[config.mk]
export PLATFORM = ihp-sg13g2
export DESIGN_NAME = axil_slave_regfile
export DESIGN_NICKNAME = d
export VERILOG_FILES = /design/src/rtl/axil_pkg.sv /design/src/rtl/axil_hold_slot.sv /design/src/rtl/axil_slave_regfile.sv
export SDC_FILE = /design/constraint.sdc
export NUM_CORES = 1
export LEC_CHECK = 0
export BUFFER_PORTS_ARGS = -buffer_cell sg13g2_buf_2
export CORE_UTILIZATION = 40
export DETAILED_ROUTE_END_ITERATION = 7
export PLACE_DENSITY_LB_ADDON = 0.3
export REMOVE_ABC_BUFFERS = 1
export SYNTH_ARGS = -nofsm -noshare
export SYNTH_HDL_FRONTEND = slang
export SYNTH_SLANG_ARGS = --single-unit
[constraint.sdc]
create_clock -name ACLK -period 1.6 [get_ports ACLK]
set_input_delay 0.4 -clock ACLK [delete_from_list [all_inputs] [get_ports ACLK]]
set_output_delay 0.4 -clock ACLK [all_outputs]
set_load 0.01 [all_outputs]
[src/rtl/axil_pkg.sv]
// -----------------------------------------------------------------------------
// axil_pkg
// Shared AXI4-Lite definitions used by the slave register file and by the
// master-side interface logic.
//   RESP_OKAY / RESP_SLVERR : B/R channel response codes
//   w_state_e / r_state_e   : write and read channel FSM encodings
//   clog2()                 : constant ceiling-log2 for parameter derivation
// -----------------------------------------------------------------------------
package axil_pkg;

    localparam logic [1:0] RESP_OKAY   = 2'b00;
    localparam logic [1:0] RESP_SLVERR = 2'b10;

    typedef enum logic [1:0] {
        W_IDLE = 2'b00,
        W_HOLD = 2'b01,
        W_RESP = 2'b10
    } w_state_e;

    typedef enum logic {
        R_IDLE = 1'b0,
        R_RESP = 1'b1
    } r_state_e;

    // Smallest r with 2**r >= value; clog2(1) = 0.
    function automatic int clog2(input int value);
        int result;
        result = 0;
        for (int i = 0; i < 31; i++) begin
            if ((32'sd1 <<< i) < value) begin
                result = i + 1;
            end
        end
        return result;
    endfunction

endpackage

[src/rtl/axil_hold_slot.sv]
// -----------------------------------------------------------------------------
// axil_hold_slot
// One-entry holding slot (payload + full flag) used to park an accepted AW or
// W beat until its partner arrives.
//   ACLK, ARESETN : clock, asynchronous active-low reset
//   set           : load din and mark the slot full
//   clr           : empty the slot (wins over set)
//   din / dout    : payload in / held payload
//   full          : slot holds a valid payload
// -----------------------------------------------------------------------------
module axil_hold_slot #(
    parameter int WIDTH = 32
) (
    input  logic             ACLK,
    input  logic             ARESETN,
    input  logic             set,
    input  logic             clr,
    input  logic [WIDTH-1:0] din,
    output logic             full,
    output logic [WIDTH-1:0] dout
);

    logic             full_r;
    logic [WIDTH-1:0] data_r;

    // Slot storage: clear on commit, capture on handshake, otherwise hold.
    always_ff @(posedge ACLK or negedge ARESETN) begin
        if (!ARESETN) begin
            full_r <= 1'b0;
            data_r <= '0;
        end else if (clr) begin
            full_r <= 1'b0;
        end else if (set) begin
            full_r <= 1'b1;
            data_r <= din;
        end
    end

    assign full = full_r;
    assign dout = data_r;

endmodule

[src/rtl/axil_slave_regfile.sv]
// -----------------------------------------------------------------------------
// axil_slave_regfile
// AXI4-Lite slave exposing NUM_REGS registers of DATA_WIDTH bits.
//   ACLK, ARESETN            : clock, asynchronous active-low reset
//   AW*/W*/B*                : write address, data (with byte strobes), response
//   AR*/R*                   : read address, data/response
//   REG_OUT                  : flat register contents, reg i at [i*DATA_WIDTH +: DATA_WIDTH]
//   WR_PULSE                 : one-cycle pulse, aligned with BVALID rising, for the written reg
// AW and W are parked in independent one-entry slots; the write commits in the
// cycle both are full, and BVALID/WR_PULSE follow one cycle after the register
// update. All handshake outputs are registered.
// Build option: define AXIL_SLVERR_EN to reject out-of-range word addresses
// with SLVERR; otherwise the index wraps modulo NUM_REGS and responses are OKAY.
// -----------------------------------------------------------------------------
module axil_slave_regfile
    import axil_pkg::*;
#(
    parameter int                    DATA_WIDTH = 32,
    parameter int                    ADDR_WIDTH = 32,
    parameter int                    NUM_REGS   = 8,
    parameter logic [DATA_WIDTH-1:0] RESET_VAL  = '0
) (
    input  logic                           ACLK,
    input  logic                           ARESETN,
    input  logic [ADDR_WIDTH-1:0]          AWADDR,
    input  logic                           AWVALID,
    output logic                           AWREADY,
    input  logic [DATA_WIDTH-1:0]          WDATA,
    input  logic [DATA_WIDTH/8-1:0]        WSTRB,
    input  logic                           WVALID,
    output logic                           WREADY,
    output logic [1:0]                     BRESP,
    output logic                           BVALID,
    input  logic                           BREADY,
    input  logic [ADDR_WIDTH-1:0]          ARADDR,
    input  logic                           ARVALID,
    output logic                           ARREADY,
    output logic [DATA_WIDTH-1:0]          RDATA,
    output logic [1:0]                     RRESP,
    output logic                           RVALID,
    input  logic                           RREADY,
    output logic [NUM_REGS*DATA_WIDTH-1:0] REG_OUT,
    output logic [NUM_REGS-1:0]            WR_PULSE
);

    localparam int STRB_W = DATA_WIDTH / 8;
    localparam int LSB    = clog2(STRB_W);
    localparam int IDX_W  = clog2(NUM_REGS);

    // Index from the address; the modulo only matters for non-power-of-two NUM_REGS.
    function automatic logic [IDX_W-1:0] addr_to_idx(input logic [ADDR_WIDTH-1:0] addr);
        logic [IDX_W-1:0] raw;
        raw = addr[LSB +: IDX_W];
        return IDX_W'(int'(raw) % NUM_REGS);
    endfunction

    logic [DATA_WIDTH-1:0] regs_r [NUM_REGS];

    w_state_e              w_state_r, w_state_s;
    r_state_e              r_state_r, r_state_s;
    logic                  awready_r, wready_r, bvalid_r, arready_r, rvalid_r;
    logic [1:0]            bresp_r, rresp_r;
    logic [DATA_WIDTH-1:0] rdata_r;
    logic [NUM_REGS-1:0]   wr_pulse_r, pulse_pend_r;

    logic                  aw_full_s, w_full_s;
    logic [ADDR_WIDTH-1:0] aw_addr_s;
    logic [DATA_WIDTH-1:0] w_data_s;
    logic [STRB_W-1:0]     w_strb_s;
    logic                  aw_hs_s, w_hs_s, ar_hs_s, commit_s;
    logic                  aw_full_n_s, w_full_n_s, bvalid_n_s;
    logic [NUM_REGS-1:0]   wr_pulse_n_s;
    logic [IDX_W-1:0]      w_idx_s, r_idx_s;
    logic                  w_ok_s, r_ok_s;
    logic                  unused_s;

    assign aw_hs_s  = AWVALID & awready_r;
    assign w_hs_s   = WVALID & wready_r;
    assign ar_hs_s  = ARVALID & arready_r;
    assign commit_s = aw_full_s & w_full_s;

    axil_hold_slot #(.WIDTH(ADDR_WIDTH)) u_aw_slot (
        .ACLK    (ACLK),
        .ARESETN (ARESETN),
        .set     (aw_hs_s),
        .clr     (commit_s),
        .din     (AWADDR),
        .full    (aw_full_s),
        .dout    (aw_addr_s)
    );

    axil_hold_slot #(.WIDTH(DATA_WIDTH + STRB_W)) u_w_slot (
        .ACLK    (ACLK),
        .ARESETN (ARESETN),
        .set     (w_hs_s),
        .clr     (commit_s),
        .din     ({WSTRB, WDATA}),
        .full    (w_full_s),
        .dout    ({w_strb_s, w_data_s})
    );

    // Address decode for the held write address and the incoming read address.
    // With SLVERR enabled the whole word address is range-checked, so aliases
    // above the register window are rejected rather than folded back in.
    always_comb begin
        w_idx_s = addr_to_idx(aw_addr_s);
        r_idx_s = addr_to_idx(ARADDR);
`ifdef AXIL_SLVERR_EN
        w_ok_s  = (aw_addr_s >> LSB) < ADDR_WIDTH'(NUM_REGS);
        r_ok_s  = (ARADDR >> LSB) < ADDR_WIDTH'(NUM_REGS);
`else
        w_ok_s  = 1'b1;
        r_ok_s  = 1'b1;
`endif
    end

    // Address bits outside the index field are intentionally ignored.
    assign unused_s = ^{aw_addr_s, ARADDR};

    // Write FSM next state, next slot occupancy and B/pulse next values.
    always_comb begin
        w_state_s    = w_state_r;
        aw_full_n_s  = aw_full_s;
        w_full_n_s   = w_full_s;
        bvalid_n_s   = bvalid_r;
        wr_pulse_n_s = '0;
        case (w_state_r)
            W_IDLE, W_HOLD: begin
                if (commit_s) begin
                    aw_full_n_s = 1'b0;
                    w_full_n_s  = 1'b0;
                    w_state_s   = W_RESP;
                end else begin
                    aw_full_n_s = aw_full_s | aw_hs_s;
                    w_full_n_s  = w_full_s | w_hs_s;
                    if (aw_full_n_s | w_full_n_s) begin
                        w_state_s = W_HOLD;
                    end else begin
                        w_state_s = W_IDLE;
                    end
                end
            end
            W_RESP: begin
                // First W_RESP cycle raises BVALID together with the pulse.
                if (!bvalid_r) begin
                    wr_pulse_n_s = pulse_pend_r;
                end else begin
                    wr_pulse_n_s = '0;
                end
                if (bvalid_r && BREADY) begin
                    bvalid_n_s = 1'b0;
                    w_state_s  = W_IDLE;
                end else begin
                    bvalid_n_s = 1'b1;
                    w_state_s  = W_RESP;
                end
            end
            default: begin
                w_state_s = W_IDLE;
            end
        endcase
    end

    // Write control registers: state, READYs derived from next occupancy, B channel.
    always_ff @(posedge ACLK or negedge ARESETN) begin
        if (!ARESETN) begin
            w_state_r    <= W_IDLE;
            awready_r    <= 1'b0;
            wready_r     <= 1'b0;
            bvalid_r     <= 1'b0;
            bresp_r      <= RESP_OKAY;
            wr_pulse_r   <= '0;
            pulse_pend_r <= '0;
        end else begin
            w_state_r  <= w_state_s;
            awready_r  <= ~aw_full_n_s & (w_state_s != W_RESP);
            wready_r   <= ~w_full_n_s & (w_state_s != W_RESP);
            bvalid_r   <= bvalid_n_s;
            wr_pulse_r <= wr_pulse_n_s;
            if (commit_s) begin
                pulse_pend_r <= w_ok_s ? (NUM_REGS'(1) << w_idx_s) : '0;
                bresp_r      <= w_ok_s ? RESP_OKAY : RESP_SLVERR;
            end
        end
    end

    // Register array: byte-strobed update on commit.
    always_ff @(posedge ACLK or negedge ARESETN) begin
        if (!ARESETN) begin
            for (int i = 0; i < NUM_REGS; i++) begin
                regs_r[i] <= RESET_VAL;
            end
        end else if (commit_s && w_ok_s) begin
            for (int k = 0; k < STRB_W; k++) begin
                if (w_strb_s[k]) begin
                    regs_r[w_idx_s][k*8 +: 8] <= w_data_s[k*8 +: 8];
                end
            end
        end
    end

    // Read FSM next state.
    always_comb begin
        r_state_s = r_state_r;
        case (r_state_r)
            R_IDLE: begin
                if (ar_hs_s) begin
                    r_state_s = R_RESP;
                end else begin
                    r_state_s = R_IDLE;
                end
            end
            R_RESP: begin
                if (RREADY) begin
                    r_state_s = R_IDLE;
                end else begin
                    r_state_s = R_RESP;
                end
            end
            default: begin
                r_state_s = R_IDLE;
            end
        endcase
    end

    // Read channel registers; capture happens before any same-edge write lands.
    always_ff @(posedge ACLK or negedge ARESETN) begin
        if (!ARESETN) begin
            r_state_r <= R_IDLE;
            rvalid_r  <= 1'b0;
            arready_r <= 1'b0;
            rdata_r   <= '0;
            rresp_r   <= RESP_OKAY;
        end else begin
            r_state_r <= r_state_s;
            rvalid_r  <= (r_state_s == R_RESP);
            arready_r <= (r_state_s != R_RESP);
            if (ar_hs_s) begin
                rdata_r <= r_ok_s ? regs_r[r_idx_s] : '0;
                rresp_r <= r_ok_s ? RESP_OKAY : RESP_SLVERR;
            end
        end
    end

    genvar g;
    generate
        for (g = 0; g < NUM_REGS; g++) begin : g_reg_out
            assign REG_OUT[g*DATA_WIDTH +: DATA_WIDTH] = regs_r[g];
        end
    endgenerate

    assign AWREADY  = awready_r;
    assign WREADY   = wready_r;
    assign BVALID   = bvalid_r;
    assign BRESP    = bresp_r;
    assign WR_PULSE = wr_pulse_r;
    assign ARREADY  = arready_r;
    assign RVALID   = rvalid_r;
    assign RDATA    = rdata_r;
    assign RRESP    = rresp_r;

endmodule

==> results of run 1 <==
==> cell type report <==
class	instances	area [um^2]
Sequential cell	352	17240
Fill cell	3816	35990
Inverter	10	54.43
Tie cell	4	29.03
Timing Repair Buffer	549	5060
Clock buffer	57	2390
Multi-Input combinational cell	572	10350
==> per-stage QoR <==
| stage | setup slack [ns] | power, uW | cell area [um^2] | util [%] | hold slack, ns |
|---|---|---|---|---|---|
| floorplan | -0.5103 | 22550 | 27680 | - | 0.2507 |
| global placement | 0.02957 | 26700 | 32740 | 46.03 | 0.2645 |
| detailed placement | 0.02149 | 26890 | 32740 | 46.04 | 0.2642 |
| CTS | 0.1877 | 34170 | 35130 | 49.40 | 0.2106 |
| global route | 0.1009 | 35360 | 35130 | 49.40 | 0.1934 |
| finish | 0.2349 | 33950 | 35130 | 49.40 | 0.2516 |
==> power breakdown <==
part           switching, uW  internal (uW)  total (uW)
Combinational           3380           4540        7920
Clock                   2560           4750        7310
Sequential              1920          16800       18700
==> critical path, cell delays in order (launching register included) <==
cell      delay [ns]
dfrbpq_1        0.25
nand2_1         0.16
nor2b_1         0.27
buf_1           0.33
mux2_1          0.23
==> placed cells by master, fill, tap and decap left out, drive strengths merged <==
cell type	instances
a21o	8
a21oi	1
a221oi	2
and2	8
buf	606
dfrbpq	352
inv	10
mux2	458
mux4	32
nand2	7
nand2b	3
nand3	1
nand3b	1
nand4	4
nor2	16
nor2b	4
nor3	24
o21ai	2
or2	1
tielo	4
==> kinds of logic after synthesis <==
logic type             after synthesis  synth area share (%)
buffers and inverters              121                 4.888
other                                1               0.02500
AOI/OAI and AO/OA                   13                0.5439
DFF                                352                 59.41
and+or+nand+nor                     69                 2.300
muxes                              490                 32.83
==> final timing paths <==
check	slack, ns	depth (start not counted)	from	end
max	0.23	4	u_aw_slot.full	u_w_slot.dout[9]
min	0.25	2	WDATA[29]	u_w_slot.dout[29]
max reg2reg	0.23	4	u_aw_slot.full	u_w_slot.dout[9]
min reg2reg	0.27	1	pulse_pend_r[5]	WR_PULSE[5]
max in group asynchronous	0.55	5	ARESETN	REG_OUT[203]
min in group asynchronous	0.51	2	ARESETN	AWREADY
==> sequential cells by signal (all words and copies together) (netlist names) <==
register and cells:
AWREADY 1, WREADY 1, pulse_pend_r 8, RVALID 1, u_aw_slot.dout 3, REG_OUT 256, WR_PULSE 8, ARREADY 1
u_w_slot.full 1, u_w_slot.dout 36, w_state_r 2, BVALID 1, RDATA 32, u_aw_slot.full 1
==> per-layer routing <==
metal   global-route usage (%)  share of wire (%)  up-vias
Metal5                       0                  0        -
Metal4                       0               0.71        0
Metal3                   14.92                 45       58
Metal2                   22.48                 54     4642
Metal1                       -                  -     5057
==> flow_summary_export.csv, run 1 <==
group,metric,value,unit
yosys,synth.most_common_cell,"mux2_1",
sta,timing.final.crit_share,85.32,%
placement,port-buffer-count,349,
routing,metal4_length,471,um
setup_path,end_kind,"flop",
clocking,cts_resized,0,
routing,wirelength,66.38,mm
sta,relSlewSlack,86.94,%
routing,viasPerCell,6.319,
sta,period_needed,1.365,ns
sta,slew_viol_final,0,
yosys,ys_seq_elements,352,
hold_path,hold_class,"primary input to flop",
sta,rsz0062_at_grt,"no",
clocking,cts_setup_buffers,0,
clocking,htree_levels,3,
die,die_area,0.09264,mm^2
grt,antenna_found_initial,0,
grt,grt.total_usage,9.169,%
clocking,clk_latency,0.34,ns
yosys,ys_seq_area_share,59.41,%
clocking,clock_sinks,352,
routing,wl_per_cell,42.99,um
sta,fin_skew,0.01268,ns
grt,grt_max_degree,9,
grt,grt_pass1_wl,94.97,mm
final_layout,diodes,0,
outcome,status,"finished, final reports clean",
routing,dr_total_vias,9757,
setup_path,required,1.81,ns
yosys,postSynthCellCount,1046,
pwr,p_leak,2.528,uW
grt,grt_pass1_vias,10840,
die,core_area,0.07112,mm^2
placement,hpwl,49.64,mm
die,initial_core_util,40.81,%
placement,routabilityCongestion,0.5400,
placement,dp.cells,1487,
sta,fmax,732.6,MHz
sta,finalSetupTns,0,ns
clocking,clock_path_buffers,3,
routing,drt-pass1-iter-count,4,
sta,setup_viol,0,
die,io-pin-count,412,
yosys,synth_top_area_share,59.41,%
routing,drc,0,
die,die_x,304.4,um
clocking,cts_buffers,53,
yosys,yosysTopAreaCell,"dfrbpq_1",
final_layout,finalNetCount,1649,
sta,fanout_violations,0,
final_layout,drive_above_1_share,32.38,%
grt,overflow,0,
yosys,yosys_warnings,1,
yosys,ys.flop_type,"dfrbpq_1",
yosys,synth_area,0.02902,mm^2
setup_path,arrival,1.58,ns
die,die_h,304.4,um
yosys,avgSynthCellArea,27.75,um^2
routing,drt_iter0_drc,422,
pwr,p_per_area,966.4,mW/mm^2
setup_path,cp-start-kind,"flop",
clocking,clkTransAtPathRegs,0.03,ns
routing,routed-wl-metal3,30.04,mm
clocking,cts_tree,"built",
routing,ant_nets,0,
setup_path,worst-path-max-fanout,8,
setup_path,crit_type,"flop to flop",
job,drv_cap,0,
routing,wl_metal2,35.86,mm
yosys,netlist_top_cells_count,"mux2_1 (458), dfrbpq_1 (352), buf_1 (45), mux4_1 (32), buf_4 (30)",
clocking,postCtsHoldBufs,0,
yosys,synthTopCellsByArea,"dfrbpq_1 (59%), mux2_1 (29%), mux4_1 (4.2%)",
sta,tightest_slew,0.3276,ns
clocking,cts-root-buf,"buf_8",
final_layout,area_growth,21.04,%
yosys,ys_types,24,
pwr,peakVddDrop,18.31,mV
sta,hold_viol,0,
die,row_count,70,
die,tapCellCount,0,
final_layout,final_cells,1544,
Power figures use the tool's default switching activity.
==> run 2, diff against run 1 <==
--- a/config.mk
+++ b/config.mk
@@ -5,6 +5,7 @@
 export SDC_FILE = /design/constraint.sdc
 export NUM_CORES = 1
 export LEC_CHECK = 0
+export ABC_AREA = 1
 export BUFFER_PORTS_ARGS = -buffer_cell sg13g2_buf_2
 export CORE_UTILIZATION = 40
 export DETAILED_ROUTE_END_ITERATION = 7
==> run 2 against run 1 <==
  * Critical endpoint is now REG_OUT[57]
  * Register-to-register slack worse by 0.02 ns
  * Sequential power about the same
  * Fmax decreased by 1.6%
  * Clock-buffer cell count unchanged
  * Critical path type unchanged
  * Sequential share of layout area is 2.5 points lower
  * Flip-flop and latch count is the same
==> flow_summary_export.csv, run 2 <==
group,metric,value,unit
sta,period_needed,1.387,ns
sta,tightest_slew,0.3530,ns
setup_path,cp-start-kind,"flop",
routing,drt_iter0_drc,952,
yosys,synth.most_common_cell,"nand2_1",
final_layout,n_fill_cell,4490,
grt,grt.total_usage,10.30,%
final_layout,diodes,0,
pwr,peakVddDrop,19.28,mV
sta,hold_viol,0,
sta,slew_viol_final,0,
yosys,yosys_warnings,1,
yosys,yosysTopAreaCell,"dfrbpq_1",
clocking,cts_setup_buffers,0,
sta,fanout_violations,0,
clocking,clock_path_buffers,3,
setup_path,cpMostUsedCell,"buf_1",
pwr,p_per_area,931.0,mW/mm^2
final_layout,finalNetCount,2629,
placement,placed_cell_area,0.03462,mm^2
clocking,cts_resized,0,
setup_path,max_stage_delay,0.22,ns
setup_path,arrival,1.58,ns
job,drv_cap,0,
final_layout,largest_reg_flops,256,
setup_path,end_kind,"flop",
setup_path,required,1.79,ns
clocking,clock_sinks,352,
sta,fmax,721.2,MHz
die,die_x,312.5,um
routing,viasPerCell,5.905,
placement,dp.cells,2467,
routing,drt-pass1-iter-count,5,
placement,port-buffer-count,349,
yosys,ys_seq_area_share,55.98,%
sta,timing.final.crit_share,86.66,%
final_layout,area_growth,20.16,%
yosys,netlist_top_cells_count,"nand2_1 (528), dfrbpq_1 (352), o21ai_1 (269), inv_1 (201), nand3_1 (170)",
setup_path,crit_path_cell_trace,"nand2_2 > inv_2 > buf_1 > nand3_1 > buf_1 > o21ai_1",
grt,grt_pass1_wl,115.3,mm
yosys,synthTopCellsByArea,"dfrbpq_1 (56%), nand2_1 (12%), o21ai_1 (7.9%)",
final_layout,drive_above_1_share,21.20,%
final_layout,final_common_cell,"nand2_1",
routing,dr_total_vias,14900,
grt,grt_max_degree,9,
pwr,p_leak,2.694,uW
sta,relSlewSlack,85.92,%
grt,overflow,0,
die,tapCellCount,0,
yosys,ys_types,22,
sta,setup_viol,0,
die,die_h,312.5,um
die,io-pin-count,412,
final_layout,multi_input_area,0.01041,mm^2
clocking,htree_levels,3,
clocking,clkTransAtPathRegs,0.03,ns
clocking,postCtsHoldBufs,0,
routing,wirelength,78.60,mm
final_layout,final_cells,2524,
yosys,ys_seq_elements,352,
clocking,clk_latency,0.34,ns
final_layout,layout_common_cells,"nand2_1 (528), buf_2 (397), dfrbpq_1 (352)",
placement,hpwl,62.35,mm
clocking,cts_tree,"built",
setup_path,crit_path_top_delay_cell,"nand3_1",
sta,holdWs,0.2408,ns
setup_path,crit_type,"flop to flop",
yosys,ys.flop_type,"dfrbpq_1",
clocking,cts_buffers,53,
yosys,synth_top_area_share,55.98,%
setup_path,rrSetupSlack,0.21,ns
routing,wl_per_cell,31.14,um
die,initial_core_util,40.31,%
sta,rsz0062_at_grt,"no",
die,row_count,73,
grt,antenna_found_initial,0,
hold_path,hold_class,"primary input to flop",
die,core_area,0.07642,mm^2
final_layout,regArea,0.01724,mm^2
yosys,synth_area,0.03080,mm^2
yosys,avgSynthCellArea,15.89,um^2
grt,grt_pass1_vias,14860,
outcome,status,"finished, final reports clean",
routing,ant_nets,0,
die,die_area,0.09766,mm^2
routing,drc,0,
yosys,postSynthCellCount,1938,
pwr,power,34460,uW
sta,fin_skew,0.01160,ns
final_layout,fin_area,0.03701,mm^2
clocking,cts-root-buf,"buf_8",
setup_path,worst-path-max-fanout,8,
placement,routabilityCongestion,0.5464,
## run 2: cell types whose count changed after synthesis, moves of 18 or more
cell      change
nand2_1     +521
mux2_1      -454
o21ai_1     +267
inv_1       +191
nand3_1     +169
a21oi_1      +67
nand2b_1     +63
nor2_1       +55
nor2b_1      +36
mux4_1       -32
buf_1        -31
nand2_2      +31
buf_2        +18
## run 2: per-layer routing
| metal | up-vias | routed length (um) | track usage, % |
|---|---|---|---|
| Metal1 | 7595 | - | - |
| Metal2 | 6916 | 39510 | 24.56 |
| Metal3 | 388 | 36440 | 17.07 |
| Metal4 | 5 | 2642 | 0.2694 |
| Metal5 | - | 15 | 0 |
## run 2: power by group
part	total, uW	switching (uW)	internal (uW)
combinational	8410	4900	3510
clock	7370	2620	4750
sequential	18700	1830	16800
## run 2: final timing paths
kind | to | startpoint | depth (start not counted)
max | REG_OUT[57] | u_aw_slot.full | 6
min | u_w_slot.dout[12] | WDATA[12] | 3
max reg2reg | REG_OUT[57] | u_aw_slot.full | 6
min reg2reg | WR_PULSE[2] | pulse_pend_r[2] | 1
max in group asynchronous | RDATA[20] | ARESETN | 5
min in group asynchronous | u_w_slot.dout[32] | ARESETN | 2
## run 2: logic make-up after synthesis
logic type             share of synthesized area, %
AND/OR/NAND/NOR                               23.63
flip-flops                                    55.98
AO/OA/AOI/OAI                                 9.925
buffers and inverters                         10.21
multiplexers                                 0.2356
other                                       0.02356
## run 2: cell type report
| cell class | instances | share of cell area [%] |
|---|---|---|
| clock buffers | 57 | 6.456 |
| multi-input cells | 1255 | 28.12 |
| flip-flops and latches | 352 | 46.59 |
| repair buffers | 641 | 15.45 |
| inverters | 215 | 3.309 |
| tie cells | 4 | 0.07844 |
## run 2: through the flow
step                setup TNS, ns  util [%]  worst slack, ns
CTS                             0     48.43           0.2064
floorplan                  -8.225         -          -0.1876
global placement                0     45.29           0.2067
global route                    0     48.43          0.04668
finish                          0     48.43           0.2134
detailed placement              0     45.30           0.1537
## run 2: critical path: cells and delay by family (launching register included)
kind	cells	cell delay [ns]
DFF	1	0.21
AOI/OAI and AO/OA	1	0.12
and+or+nand+nor	2	0.43
buffers and inverters	3	0.49
==> run 3, diff against run 2 <==
==> constraint.sdc (replaced) <==
create_clock -name ACLK -period 1.6 [get_ports ACLK]
set_input_delay 0.16 -clock ACLK [delete_from_list [all_inputs] [get_ports ACLK]]
set_output_delay 0.16 -clock ACLK [all_outputs]
set_load 0.01 [all_outputs]
==> run 3 against run 2 <==
  * Worst setup slack improved by 0.036 ns
  * Utilization increased by 0.67 points
  * Sequential share of layout area decreased by 0.64 points
  * Flip-flop and latch count unchanged
  * Fmax increased by 2.6%
  * Clock skew increased by 0.0066 ns
==> flow_summary_export.csv, run 3 (synthesis gave the netlist of run 2 again) <==
group,metric,value,unit
outcome,status,"finished, final reports clean",
clocking,cts_resized,0,
routing,viasPerCell,5.820,
final_layout,finalNetCount,2667,
routing,drt_iter0_drc,843,
clocking,clk_latency,0.34,ns
setup_path,required,1.80,ns
final_layout,layout_common_cells,"nand2_1 (528), buf_2 (384), dfrbpq_1 (352)",
sta,hold_viol,0,
die,initial_core_util,40.31,%
hold_path,worstHoldStart,"WDATA[17]",
routing,wl_per_cell,30.88,um
setup_path,rrSetupSlack,0.25,ns
setup_path,r2r_end,"REG_OUT[74]",
placement,dp.cells,2467,
final_layout,final_cells,2562,
final_layout,area_growth,21.82,%
die,row_count,73,
pwr,peakVddDrop,19.06,mV
clocking,cts_tree,"built",
die,io-pin-count,412,
clocking,clkTransAtPathRegs,0.03,ns
hold_path,holdPathStages,3,
sta,rsz0062_at_grt,"no",
routing,dr_total_vias,14910,
die,die_h,312.5,um
sta,tightest_slew,0.3327,ns
setup_path,cp-start-kind,"flop",
sta,fmax,740.2,MHz
final_layout,final_common_cell,"nand2_1",
hold_path,hold_class,"primary input to flop",
final_layout,largest_reg_flops,256,
sta,relSlewSlack,86.73,%
final_layout,diodes,0,
clocking,cts_buffers,53,
sta,slew_viol_final,0,
pwr,clockPowerShare,21.3,%
setup_path,end_kind,"flop",
clocking,clock_path_buffers,3,
routing,drt-pass1-iter-count,5,
sta,setup_viol,0,
grt,grt_pass1_wl,117.0,mm
pwr,power_frac_comb,24.5,%
final_layout,drive_above_1_share,19.95,%
job,drv_cap,0,
setup_path,worst-r2r-cell-count,5,
pwr,p_sw,9368,uW
placement,routabilityCongestion,0.5538,
setup_path,crit_type,"flop to flop",
final_layout,postLayoutCoreUtil,49.10,%
pwr,p_per_area,919.3,mW/mm^2
placement,hpwl,62.33,mm
sta,fin_skew,0.01816,ns
sta,fanout_violations,0,
hold_path,hold_end,"u_w_slot.dout[17]",
clocking,htree_levels,3,
routing,wirelength,79.11,mm
sta,period_needed,1.351,ns
clocking,clock_sinks,352,
pwr,swShare,27.16,%
pwr,p_leak,2.656,uW
grt,grt.total_usage,10.40,%
die,tapCellCount,0,
grt,overflow,0,
grt,grt_pass1_vias,15080,
pwr,p_seq_share,54.2,%
die,die_area,0.09766,mm^2
placement,port-buffer-count,349,
setup_path,r2r_start,"u_aw_slot.full",
clocking,cts-root-buf,"buf_8",
pwr,internal-power,25130,uW
setup_path,arrival,1.55,ns
die,core_area,0.07642,mm^2
sta,timing.final.crit_share,84.44,%
grt,antenna_found_initial,0,
setup_path,worst-path-max-fanout,8,
grt,grt_max_degree,9,
routing,drc,0,
routing,ant_nets,0,
die,die_x,312.5,um
run 3: cell types whose count changed in the layout (fill, tap and decap cells not counted):
cell / before / now
buf_4: 16 / 8
buf_1: 214 / 238
buf_8: 23 / 19
dlygate4sd3_1: 0 / 38
buf_16: 48 / 49
buf_2: 397 / 384
run 3: timing repair:
action	in CTS	in global routing
setup buffers	0	0
setup endpoints to repair	0	0
hold buffers	37	1
endpoints found under the hold margin	37	1
run 3: power groups by stage:
stage               combinational [uW]  clock [uW]  sequential, uW
finish                            8450        7360           18700
global placement                  8260           0           18700
CTS                               8540        7400           18700
floorplan                         3610           0           18700
global route                      9420        7720           19000
detailed placement                8450           0           18800
run 3: layer usage:
| metal | routed length [um] | vias to the layer above | global-route usage [%] |
|---|---|---|---|
| Metal5 | 4 | - | 0 |
| Metal2 | 39910 | 6905 | 24.71 |
| Metal3 | 36730 | 335 | 17.29 |
| Metal4 | 2467 | 2 | 0.2868 |
| Metal1 | - | 7669 | - |
run 3: area by class of cell:
type / instances / area (um^2)
repair buffers: 679 / 6229
flip-flops and latches: 352 / 17240
multi-input cells: 1255 / 10410
inverters: 215 / 1225
fillers: 4531 / 38900
tie cells: 4 / 29.03
clock buffers: 57 / 2390
run 3: stage by stage:
step	hold slack, ns	setup slack, ns	setup TNS, ns	cell area [um^2]	power (uW)
detailed placement	0.2657	0.1250	0	34510	27230
CTS	0.002762	0.2248	0	37510	34650
finish	0.03211	0.2490	0	37520	34500
floorplan	0.2569	-0.1133	-2.610	28910	22300
global route	0.0007480	0.1310	0	37520	36180
global placement	0.2665	0.3060	0	34500	27000
run 3: worst max path at each step:
stage | cells after the start | start | endpoint | slack (ns)
2_1_floorplan | 3 | u_aw_slot.full | u_w_slot.dout[32] | -0.11
4_1_cts | 5 | u_aw_slot.full | REG_OUT[74] | 0.22
5_1_grt | 7 | u_aw_slot.full | REG_OUT[220] | 0.13
6_report | 5 | u_aw_slot.full | REG_OUT[74] | 0.25
3_5_place_dp | 7 | ARESETN | REG_OUT[40] | 0.13
3_3_place_gp | 5 | u_aw_slot.full | REG_OUT[21] | 0.31
run 3: critical path, cell delays in order (launching register included):
cell and delay, ns:
dfrbpq_1 0.20, nand2_2 0.21, nor2b_2 0.28, nand2_2 0.18, buf_1 0.21, o21ai_1 0.14
